--- config.mk ---
export PLATFORM = ihp-sg13g2
export DESIGN_NAME = pipe_hazard_ctrl_flat
export DESIGN_NICKNAME = d
export VERILOG_FILES = /design/src/rtl/pipe_hazard_ctrl_pkg.sv /design/src/rtl/pipe_hazard_ctrl_if.sv /design/src/rtl/pipe_hazard_ctrl_md_busy_timer.sv /design/src/rtl/pipe_hazard_ctrl.sv /design/src/flat_wrapper.sv
export SDC_FILE = /design/constraint.sdc
export NUM_CORES = 1
export LEC_CHECK = 0
export ABC_AREA = 1
export BUFFER_PORTS_ARGS = -buffer_cell sg13g2_buf_2
export CAP_MARGIN = 20
export CELL_PAD_IN_SITES_DETAIL_PLACEMENT = 0
export CELL_PAD_IN_SITES_GLOBAL_PLACEMENT = 1
export CORE_AREA = 22 22 85 88
export DETAILED_ROUTE_END_ITERATION = 6
export DIE_AREA = 0 0 107 110
export PLACE_DENSITY_LB_ADDON = 0.1
export RECOVER_POWER = 50
export SLEW_MARGIN = 20
export SYNTH_ARGS = -nofsm -noshare
export SYNTH_HDL_FRONTEND = slang
export SYNTH_SLANG_ARGS = --single-unit
--- constraint.sdc ---
create_clock -name clk -period 1 [get_ports clk]
set_clock_uncertainty 0.05 [all_clocks]
set_input_delay 0.15 -clock clk [delete_from_list [all_inputs] [get_ports clk]]
set_output_delay 0.15 -clock clk [all_outputs]
set_load 0.01 [all_outputs]
--- src/rtl/pipe_hazard_ctrl_pkg.sv ---
// Shared types and constants for the pipeline stall/flush sequencer.
package pipe_ctrl_pkg;

  typedef enum logic [1:0] {
    RUN       = 2'd0,
    EXC       = 2'd1,
    ERET_HOLD = 2'd2
  } state_t;

  localparam logic [1:0] PC_SEL_SEQ = 2'd0;
  localparam logic [1:0] PC_SEL_VEC = 2'd1;
  localparam logic [1:0] PC_SEL_EPC = 2'd2;

  localparam logic [31:0] EXC_VECTOR = 32'h0000_4180;

  function automatic int max_cyc(input int a, input int b);
    return (a > b) ? a : b;
  endfunction

endpackage

--- src/rtl/pipe_hazard_ctrl_if.sv ---
// Control bundle between the hazard comparator/CP0 side and the pipeline sequencer.
// Optional perf counter outputs appear when PIPE_CTRL_PERF_EN is defined.
interface pipe_hazard_ctrl_if;
  logic       data_stall_D;
  logic       md_start_E;
  logic       md_is_div_E;
  logic       md_use_D;
  logic       exc_take_M;
  logic       eret_D;
  logic       epc_pending;
  logic       PC_En;
  logic       F_D_En;
  logic       F_D_Clr;
  logic       D_E_Clr;
  logic       E_M_Clr;
  logic       M_W_Clr;
  logic       IntReg;
  logic [1:0] pc_sel;
  logic       md_busy;
  logic [1:0] state_o;
`ifdef PIPE_CTRL_PERF_EN
  logic [31:0] perf_stall;
  logic [31:0] perf_md;
  logic [31:0] perf_exc;
`endif

  modport master (
    output data_stall_D, md_start_E, md_is_div_E, md_use_D,
           exc_take_M, eret_D, epc_pending,
    input  PC_En, F_D_En, F_D_Clr, D_E_Clr, E_M_Clr, M_W_Clr,
           IntReg, pc_sel, md_busy, state_o
`ifdef PIPE_CTRL_PERF_EN
    , input perf_stall, perf_md, perf_exc
`endif
  );

  modport slave (
    input  data_stall_D, md_start_E, md_is_div_E, md_use_D,
           exc_take_M, eret_D, epc_pending,
    output PC_En, F_D_En, F_D_Clr, D_E_Clr, E_M_Clr, M_W_Clr,
           IntReg, pc_sel, md_busy, state_o
`ifdef PIPE_CTRL_PERF_EN
    , output perf_stall, perf_md, perf_exc
`endif
  );
endinterface

--- src/rtl/pipe_hazard_ctrl_md_busy_timer.sv ---
// HI/LO busy timer: loads the mult/div latency, counts down to zero, and can be cancelled.
module md_busy_timer
  import pipe_ctrl_pkg::*;
#(
  parameter int MULT_CYC = 5,
  parameter int DIV_CYC  = 10
) (
  input  logic clk,
  input  logic reset,
  input  logic start,
  input  logic is_div,
  input  logic cancel,
  output logic md_busy
);

  localparam int TW = $clog2(max_cyc(MULT_CYC, DIV_CYC) + 1);
  // The start cycle itself is busy via the start term, so the counter holds the remaining N-1.
  localparam logic [TW-1:0] MULT_LOAD = TW'(MULT_CYC - 1);
  localparam logic [TW-1:0] DIV_LOAD  = TW'(DIV_CYC - 1);

  logic [TW-1:0] timer;

  always_ff @(posedge clk or negedge reset) begin
    if (!reset) begin
      timer <= '0;
    end else if (cancel) begin
      timer <= '0;
    end else if (start) begin
      timer <= is_div ? DIV_LOAD : MULT_LOAD;
    end else if (timer != '0) begin
      timer <= timer - 1'b1;
    end
  end

  assign md_busy = (timer != '0) | (start & ~cancel);

endmodule

--- src/rtl/pipe_hazard_ctrl.sv ---
// Central stall/flush sequencer: pipeline-register controls, PC select, exception/ERET FSM.
// Define PIPE_CTRL_PERF_EN to add saturating stall/md-stall/exception event counters.
module pipe_hazard_ctrl
  import pipe_ctrl_pkg::*;
#(
  parameter int MULT_CYC = 5,
  parameter int DIV_CYC  = 10
) (
  input  logic               clk,
  input  logic               reset,
  pipe_hazard_ctrl_if.slave  bus
);

  state_t state, state_next;
  logic   md_busy;
  logic   md_stall;
  logic   stall;
  logic   run_stall;

  // A start that coincides with an exception belongs to a killed instruction.
  md_busy_timer #(
    .MULT_CYC (MULT_CYC),
    .DIV_CYC  (DIV_CYC)
  ) u_md_timer (
    .clk     (clk),
    .reset   (reset),
    .start   (bus.md_start_E & ~bus.exc_take_M),
    .is_div  (bus.md_is_div_E),
    .cancel  (state == EXC),
    .md_busy (md_busy)
  );

  assign md_stall = bus.md_use_D & md_busy;
  assign stall    = bus.data_stall_D | md_stall | (bus.eret_D & bus.epc_pending);

  always_ff @(posedge clk or negedge reset) begin
    if (!reset) state <= RUN;
    else        state <= state_next;
  end

  always_comb begin
    state_next  = state;
    bus.PC_En   = 1'b1;
    bus.F_D_En  = 1'b1;
    bus.F_D_Clr = 1'b0;
    bus.D_E_Clr = 1'b0;
    bus.E_M_Clr = 1'b0;
    bus.M_W_Clr = 1'b0;
    bus.IntReg  = 1'b0;
    bus.pc_sel  = PC_SEL_SEQ;
    run_stall   = 1'b0;

    case (state)
      RUN: begin
        if (stall) begin
          run_stall   = 1'b1;
          bus.PC_En   = 1'b0;
          bus.F_D_En  = 1'b0;
          bus.D_E_Clr = 1'b1;
        end else if (bus.eret_D) begin
          bus.pc_sel  = PC_SEL_EPC;
          bus.F_D_Clr = 1'b1;
          state_next  = ERET_HOLD;
        end
      end
      EXC: begin
        bus.F_D_Clr = 1'b1;
        state_next  = RUN;
      end
      ERET_HOLD: begin
        if (stall) begin
          bus.PC_En   = 1'b0;
          bus.F_D_En  = 1'b0;
          bus.D_E_Clr = 1'b1;
        end
        state_next = RUN;
      end
      default: state_next = RUN;
    endcase

    // Exception entry overrides any stall or eret in every state.
    if (bus.exc_take_M) begin
      run_stall   = 1'b0;
      bus.PC_En   = 1'b1;
      bus.F_D_En  = 1'b1;
      bus.F_D_Clr = 1'b1;
      bus.D_E_Clr = 1'b0;
      bus.E_M_Clr = 1'b1;
      bus.M_W_Clr = 1'b0;
      bus.IntReg  = 1'b1;
      bus.pc_sel  = PC_SEL_VEC;
      state_next  = EXC;
    end
  end

  assign bus.md_busy = md_busy;
  assign bus.state_o = state;

`ifdef PIPE_CTRL_PERF_EN
  logic [31:0] stall_cnt, md_stall_cnt, exc_cnt;

  always_ff @(posedge clk or negedge reset) begin
    if (!reset) begin
      stall_cnt    <= '0;
      md_stall_cnt <= '0;
      exc_cnt      <= '0;
    end else begin
      if (run_stall && stall_cnt != '1)              stall_cnt    <= stall_cnt + 1'b1;
      if (run_stall && md_stall && md_stall_cnt != '1) md_stall_cnt <= md_stall_cnt + 1'b1;
      if (bus.exc_take_M && exc_cnt != '1)           exc_cnt      <= exc_cnt + 1'b1;
    end
  end

  assign bus.perf_stall = stall_cnt;
  assign bus.perf_md    = md_stall_cnt;
  assign bus.perf_exc   = exc_cnt;
`endif

endmodule

--- src/flat_wrapper.sv ---
// flat-port wrapper written by rule: the top's interface ports become plain ports
module pipe_hazard_ctrl_flat import pipe_ctrl_pkg::*;
#(
  parameter int MULT_CYC = 5,
  parameter int DIV_CYC  = 10
)
  (clk, reset, bus_data_stall_D, bus_md_start_E, bus_md_is_div_E, bus_md_use_D, bus_exc_take_M, bus_eret_D, bus_epc_pending, bus_PC_En, bus_F_D_En, bus_F_D_Clr, bus_D_E_Clr, bus_E_M_Clr, bus_M_W_Clr, bus_IntReg, bus_pc_sel, bus_md_busy, bus_state_o);
  pipe_hazard_ctrl_if bus_i ();
  input  logic clk;
  input  logic reset;
  input wire logic [$bits(bus_i.data_stall_D)-1:0] bus_data_stall_D;
  input wire logic [$bits(bus_i.md_start_E)-1:0] bus_md_start_E;
  input wire logic [$bits(bus_i.md_is_div_E)-1:0] bus_md_is_div_E;
  input wire logic [$bits(bus_i.md_use_D)-1:0] bus_md_use_D;
  input wire logic [$bits(bus_i.exc_take_M)-1:0] bus_exc_take_M;
  input wire logic [$bits(bus_i.eret_D)-1:0] bus_eret_D;
  input wire logic [$bits(bus_i.epc_pending)-1:0] bus_epc_pending;
  output wire logic [$bits(bus_i.PC_En)-1:0] bus_PC_En;
  output wire logic [$bits(bus_i.F_D_En)-1:0] bus_F_D_En;
  output wire logic [$bits(bus_i.F_D_Clr)-1:0] bus_F_D_Clr;
  output wire logic [$bits(bus_i.D_E_Clr)-1:0] bus_D_E_Clr;
  output wire logic [$bits(bus_i.E_M_Clr)-1:0] bus_E_M_Clr;
  output wire logic [$bits(bus_i.M_W_Clr)-1:0] bus_M_W_Clr;
  output wire logic [$bits(bus_i.IntReg)-1:0] bus_IntReg;
  output wire logic [$bits(bus_i.pc_sel)-1:0] bus_pc_sel;
  output wire logic [$bits(bus_i.md_busy)-1:0] bus_md_busy;
  output wire logic [$bits(bus_i.state_o)-1:0] bus_state_o;
  assign bus_i.data_stall_D = bus_data_stall_D;
  assign bus_i.md_start_E = bus_md_start_E;
  assign bus_i.md_is_div_E = bus_md_is_div_E;
  assign bus_i.md_use_D = bus_md_use_D;
  assign bus_i.exc_take_M = bus_exc_take_M;
  assign bus_i.eret_D = bus_eret_D;
  assign bus_i.epc_pending = bus_epc_pending;
  assign bus_PC_En = bus_i.PC_En;
  assign bus_F_D_En = bus_i.F_D_En;
  assign bus_F_D_Clr = bus_i.F_D_Clr;
  assign bus_D_E_Clr = bus_i.D_E_Clr;
  assign bus_E_M_Clr = bus_i.E_M_Clr;
  assign bus_M_W_Clr = bus_i.M_W_Clr;
  assign bus_IntReg = bus_i.IntReg;
  assign bus_pc_sel = bus_i.pc_sel;
  assign bus_md_busy = bus_i.md_busy;
  assign bus_state_o = bus_i.state_o;
  pipe_hazard_ctrl #(.MULT_CYC(MULT_CYC), .DIV_CYC(DIV_CYC)) u_core (.clk(clk), .reset(reset), .bus(bus_i));
endmodule
==> reports/results.env <==
OUTCOME='finished with violations'
VIOLATIONS='setup timing'
START_UTIL=0.166
FINAL-MAX-SLEW-VIOLATION-COUNT=0
DETAILEDPLACEMENTHPWL_MM=1.41
ANTENNA_CELLS_INSERTED=0
SETUP_REPAIR_AFTER_GLOBAL_ROUTING_MISSED_ITS_MARGIN='true'
TOP_LEVEL_PORTS=21
CP-END-KIND='output pin'
CTS.SINK_COUNT=6
MOST-COMMON-LAYOUT-CELLS='18 x sg13g2_buf_2, 14 x sg13g2_buf_1, 6 x sg13g2_inv_1'
WORST-R2R-CELL-COUNT=8
TYPE_OF_THE_WORST_SETUP_PATH='register to output pin'
SWITCHING_POWER_mW=0.150
FINAL.FILL_COUNT=301
CP-START-KIND='register'
CLK_ROOT_BUFFER_CELL='sg13g2_buf_2'
FIN_CRIT_NS=1.14
SETUP-TNS-FINAL_NS=-0.481
PLACEMENT_ROWS=17
NETLIST-CELL-TYPE-COUNT=19
YOSYS_REGISTER_BITS=6
CP_DATA_REQUIRED_TIME_NS=0.80
SYNTH_LARGEST_TYPE_AREA_FRACTION=0.439
SYNTH_NETS=60
GLOBAL_ROUTE.USAGE.TOTAL=0.0212
CTS_TREE='built'
CORE_AREA_UM2=4040
DIEHEIGHT_UM=110
P_COMB_FRAC=0.276
MAXIMUM_NUMBER_OF_PINS_ON_ONE_NET_BEFORE_GLOBAL_ROUTE_REPAIR=7
NETS=89
AREA_DELTA_SYNTH_FINAL_PCT=38.8
CPPEAKSTAGEDELAY_NS=0.19
CLOCKBUFFERDEPTH=2
MAX_SLEW.WORST_PIN.SLEW_NS=0.179
DP_SLACK_NS=-0.00503
FLOORPLAN.TAPCELLS=0
TIMING.CRITICAL_PATH.CELLS='nor2_2, nand2_2, nor2b_2, nand2_2, nand2_2, nand3_1, a21oi_1, buf_2'
SYN_INST=51
POWER.SWITCHING_FRACTION=0.228
FINAL_CORE_UTILIZATION=0.230
CRIT-REG2REG-LAUNCH='u_core.u_md_timer.timer[0]'
INTPOWER_mW=0.507
HOLDWS_NS=0.150
MULTIINPUTGATEAREA_UM2=298
DETAILED_PLACE.AREA_UM2=860
FINAL_INSTANCE_AREA_UM2=929
SYNTHESIS.AREA_PER_INSTANCE_UM2=13.1
DIEAREA_UM2=11800
CRIT_PATH_TOP_DELAY_CELL='sg13g2_dfrbpq_2'
WORSTSETUPENDPOINT='bus_F_D_Clr'
INSERTED_CLOCK_BUFFERS=3
SYNTH_SEQUENTIAL_AREA_RATIO=0.439
ACHIEVABLE-FREQUENCY_MHz=876
CRIT_TOP_CELL='sg13g2_nand2_2'
WORSTPATHMAXFANOUT=3
ANTENNA_FOUND_INITIAL=0
METAL3_ROUTED_WIRELENGTH_UM=689
DRIVE_GT1_FRAC=0.397
MAXSLEWHEADROOM=0.929
YOSYS_WARNINGS=1
FINAL_CRITICAL_PATH_SETUP_SLACK_NS=-0.141
GP_CONGESTION=0.511
POST_SYNTH_MAIN_AREA_CONTRIBUTORS='sg13g2_dfrbpq_1 44%, sg13g2_buf_1 6.5%, sg13g2_inv_1 5.7%, sg13g2_nand2_1 5.4%, sg13g2_nor2_1 5.4%'
CLK_PIN_SLEW_WORST_PATHS_NS=0.04
INSERTION_DELAY_TO_THE_LATER_SINK_OF_THE_WORST_SKEW_PAIR_NS=0.14
ROUTE.VIAS.TOTAL=331
ANTENNA_LEFT=0
DETAIL_ROUTE.FIRST_PASS.ITERATIONS=4
DETAIL_ROUTE.WIRELENGTH_MM=1.62
CP-STARTPOINT='u_core.u_md_timer.timer[0]'
DIE_WIDTH_UM=107
PWR-SHARE-SEQ=0.554
WL_PER_CELL_UM=20.8
INITIALDRTVIOLATIONCOUNT=11
POWERDENSITY_nW_PER_UM2=708
FINAL-SEQ-AREA_UM2=296
FINAL-HOLD-VIOLATION-COUNT=0
DRC=0
SETUP-VIOLATIONS-FINAL=5
MOSTFREQUENTLAYOUTCELL='sg13g2_buf_2'
GLOBAL_ROUTE_TOTAL_OVERFLOW=0
METAL4_ROUTED_LENGTH_UM=3
FIRST_GLOBAL_VIAS=368
GRT_PASS1_WL_MM=2.35
ROUTE.DETAILED.VIAS_PER_INST=4.24
PERIOD_SHARE=1.14
SYNTH_LARGEST_AREA_CELL='sg13g2_dfrbpq_1'
ROUTE.LAYER.METAL2.WL_UM=928
P_CLK_FRAC=0.170
SYNTHESIS.AREA_UM2=670
MAX-CAP-VIOLATIONS=0
P_LEAK_nW=196
PORT-BUFFER-COUNT=19
ARRIVAL_TIME_AT_THE_WORST_ENDPOINT_NS=0.94
NUMBER_OF_MAX_FANOUT_VIOLATIONS_IN_THE_FINAL_REPORT=0
HOLD_BUFFERS=0
R2R-END='u_core.bus.state_o[1]'
VDD.IR_DROP.WORST_mV=5.63
WORST_HOLD_PATH_TYPE='input pin to register'
H-TREE-DEPTH=1
REGTOREGSETUPSLACK_NS=0.07
flip-flops by register name (all words and copies together), names as in the netlist:
name,count
u_core.u_md_timer.timer,4
u_core.bus.state_o,2
cells by family (layout without fill, tap and decap cells):
kind of cell | after synthesis | count (layout) | share of synthesized area
xor gates and xnor gates | 1 | 1 | 0.0217
other | 1 | 1 | 0.0108
DFF | 6 | 6 | 0.439
buffers and inverters | 13 | 40 | 0.122
and+or+nand+nor | 24 | 24 | 0.317
AOI/OAI and AO/OA | 6 | 6 | 0.0894
per-layer routing:
| metal | up-vias | global-route usage | share of wire |
|---|---|---|---|
| Metal4 | 0 | 0 | 0.0019 |
| Metal2 | 121 | 0.0502 | 0.57 |
| Metal1 | 208 | - | - |
| Metal3 | 2 | 0.0360 | 0.43 |
| Metal5 | - | 0 | 0 |
final cells by class:
type	count	share of cell area
tie	1	0.00781
clock buffer	3	0.0293
inverter	7	0.0430
multi-input combinational	31	0.320
timing repair buffer	30	0.281
sequential	6	0.318
synthesized netlist by cell type:
library cell     number
sg13g2_nor2_1         5
sg13g2_nand2_2        3
sg13g2_nor3_1         1
sg13g2_xor2_1         1
sg13g2_tielo          1
sg13g2_nand2b_1       2
sg13g2_nand2_1        5
sg13g2_nor2b_1        3
sg13g2_a21oi_2        1
sg13g2_nor2b_2        1
sg13g2_nor2_2         1
sg13g2_o21ai_1        2
sg13g2_nand3_1        1
sg13g2_and2_1         1
sg13g2_and2_2         1
sg13g2_a21oi_1        3
sg13g2_dfrbpq_1       6
sg13g2_inv_1          7
sg13g2_buf_1          6
timing repair:
| action | CTS | global route |
|---|---|---|
| setup buffers | 1 | 2 |
| gates resized for setup | 2 | 3 |
| cloned | 0 | 0 |
| pin swaps | 0 | 1 |
| setup endpoints to repair | 5 | 7 |
worst min-delay path by stage:
stage | from | endpoint | slack (ns) | cells after the start
floorplan | bus_exc_take_M | u_core.bus.state_o[0] | 0.18 | 1
global placement | u_core.u_md_timer.timer[3] | u_core.u_md_timer.timer[3] | 0.25 | 2
detailed placement | u_core.u_md_timer.timer[3] | u_core.u_md_timer.timer[3] | 0.25 | 2
CTS | bus_md_is_div_E | u_core.u_md_timer.timer[3] | 0.15 | 3
global route | bus_md_is_div_E | u_core.u_md_timer.timer[3] | 0.15 | 3
finish | bus_md_is_div_E | u_core.u_md_timer.timer[3] | 0.15 | 3
worst max-delay path: cells and delay by family, from the launching register on:
kind / cells / cell delay [ns]
flip-flops: 1 / 0.19
buffers and inverters: 1 / 0.10
AO/OA/AOI/OAI: 1 / 0.09
AND/OR/NAND/NOR: 6 / 0.43
power by group through the flow:
stage | logic (mW) | registers (mW) | clock network [mW]
global placement | 0.168 | 0.366 | 0
global route | 0.203 | 0.365 | 0.135
finish | 0.181 | 0.364 | 0.112
detailed placement | 0.165 | 0.367 | 0
floorplan | 0.0896 | 0.368 | 0
CTS | 0.176 | 0.363 | 0.120
stage by stage:
stage	power, mW	instances
CTS	0.658	76
floorplan	0.458	51
detailed placement	0.532	72
global route	0.703	78
finish	0.657	78
global placement	0.535	72
Note: power is estimated with default switching activity, not from simulation.
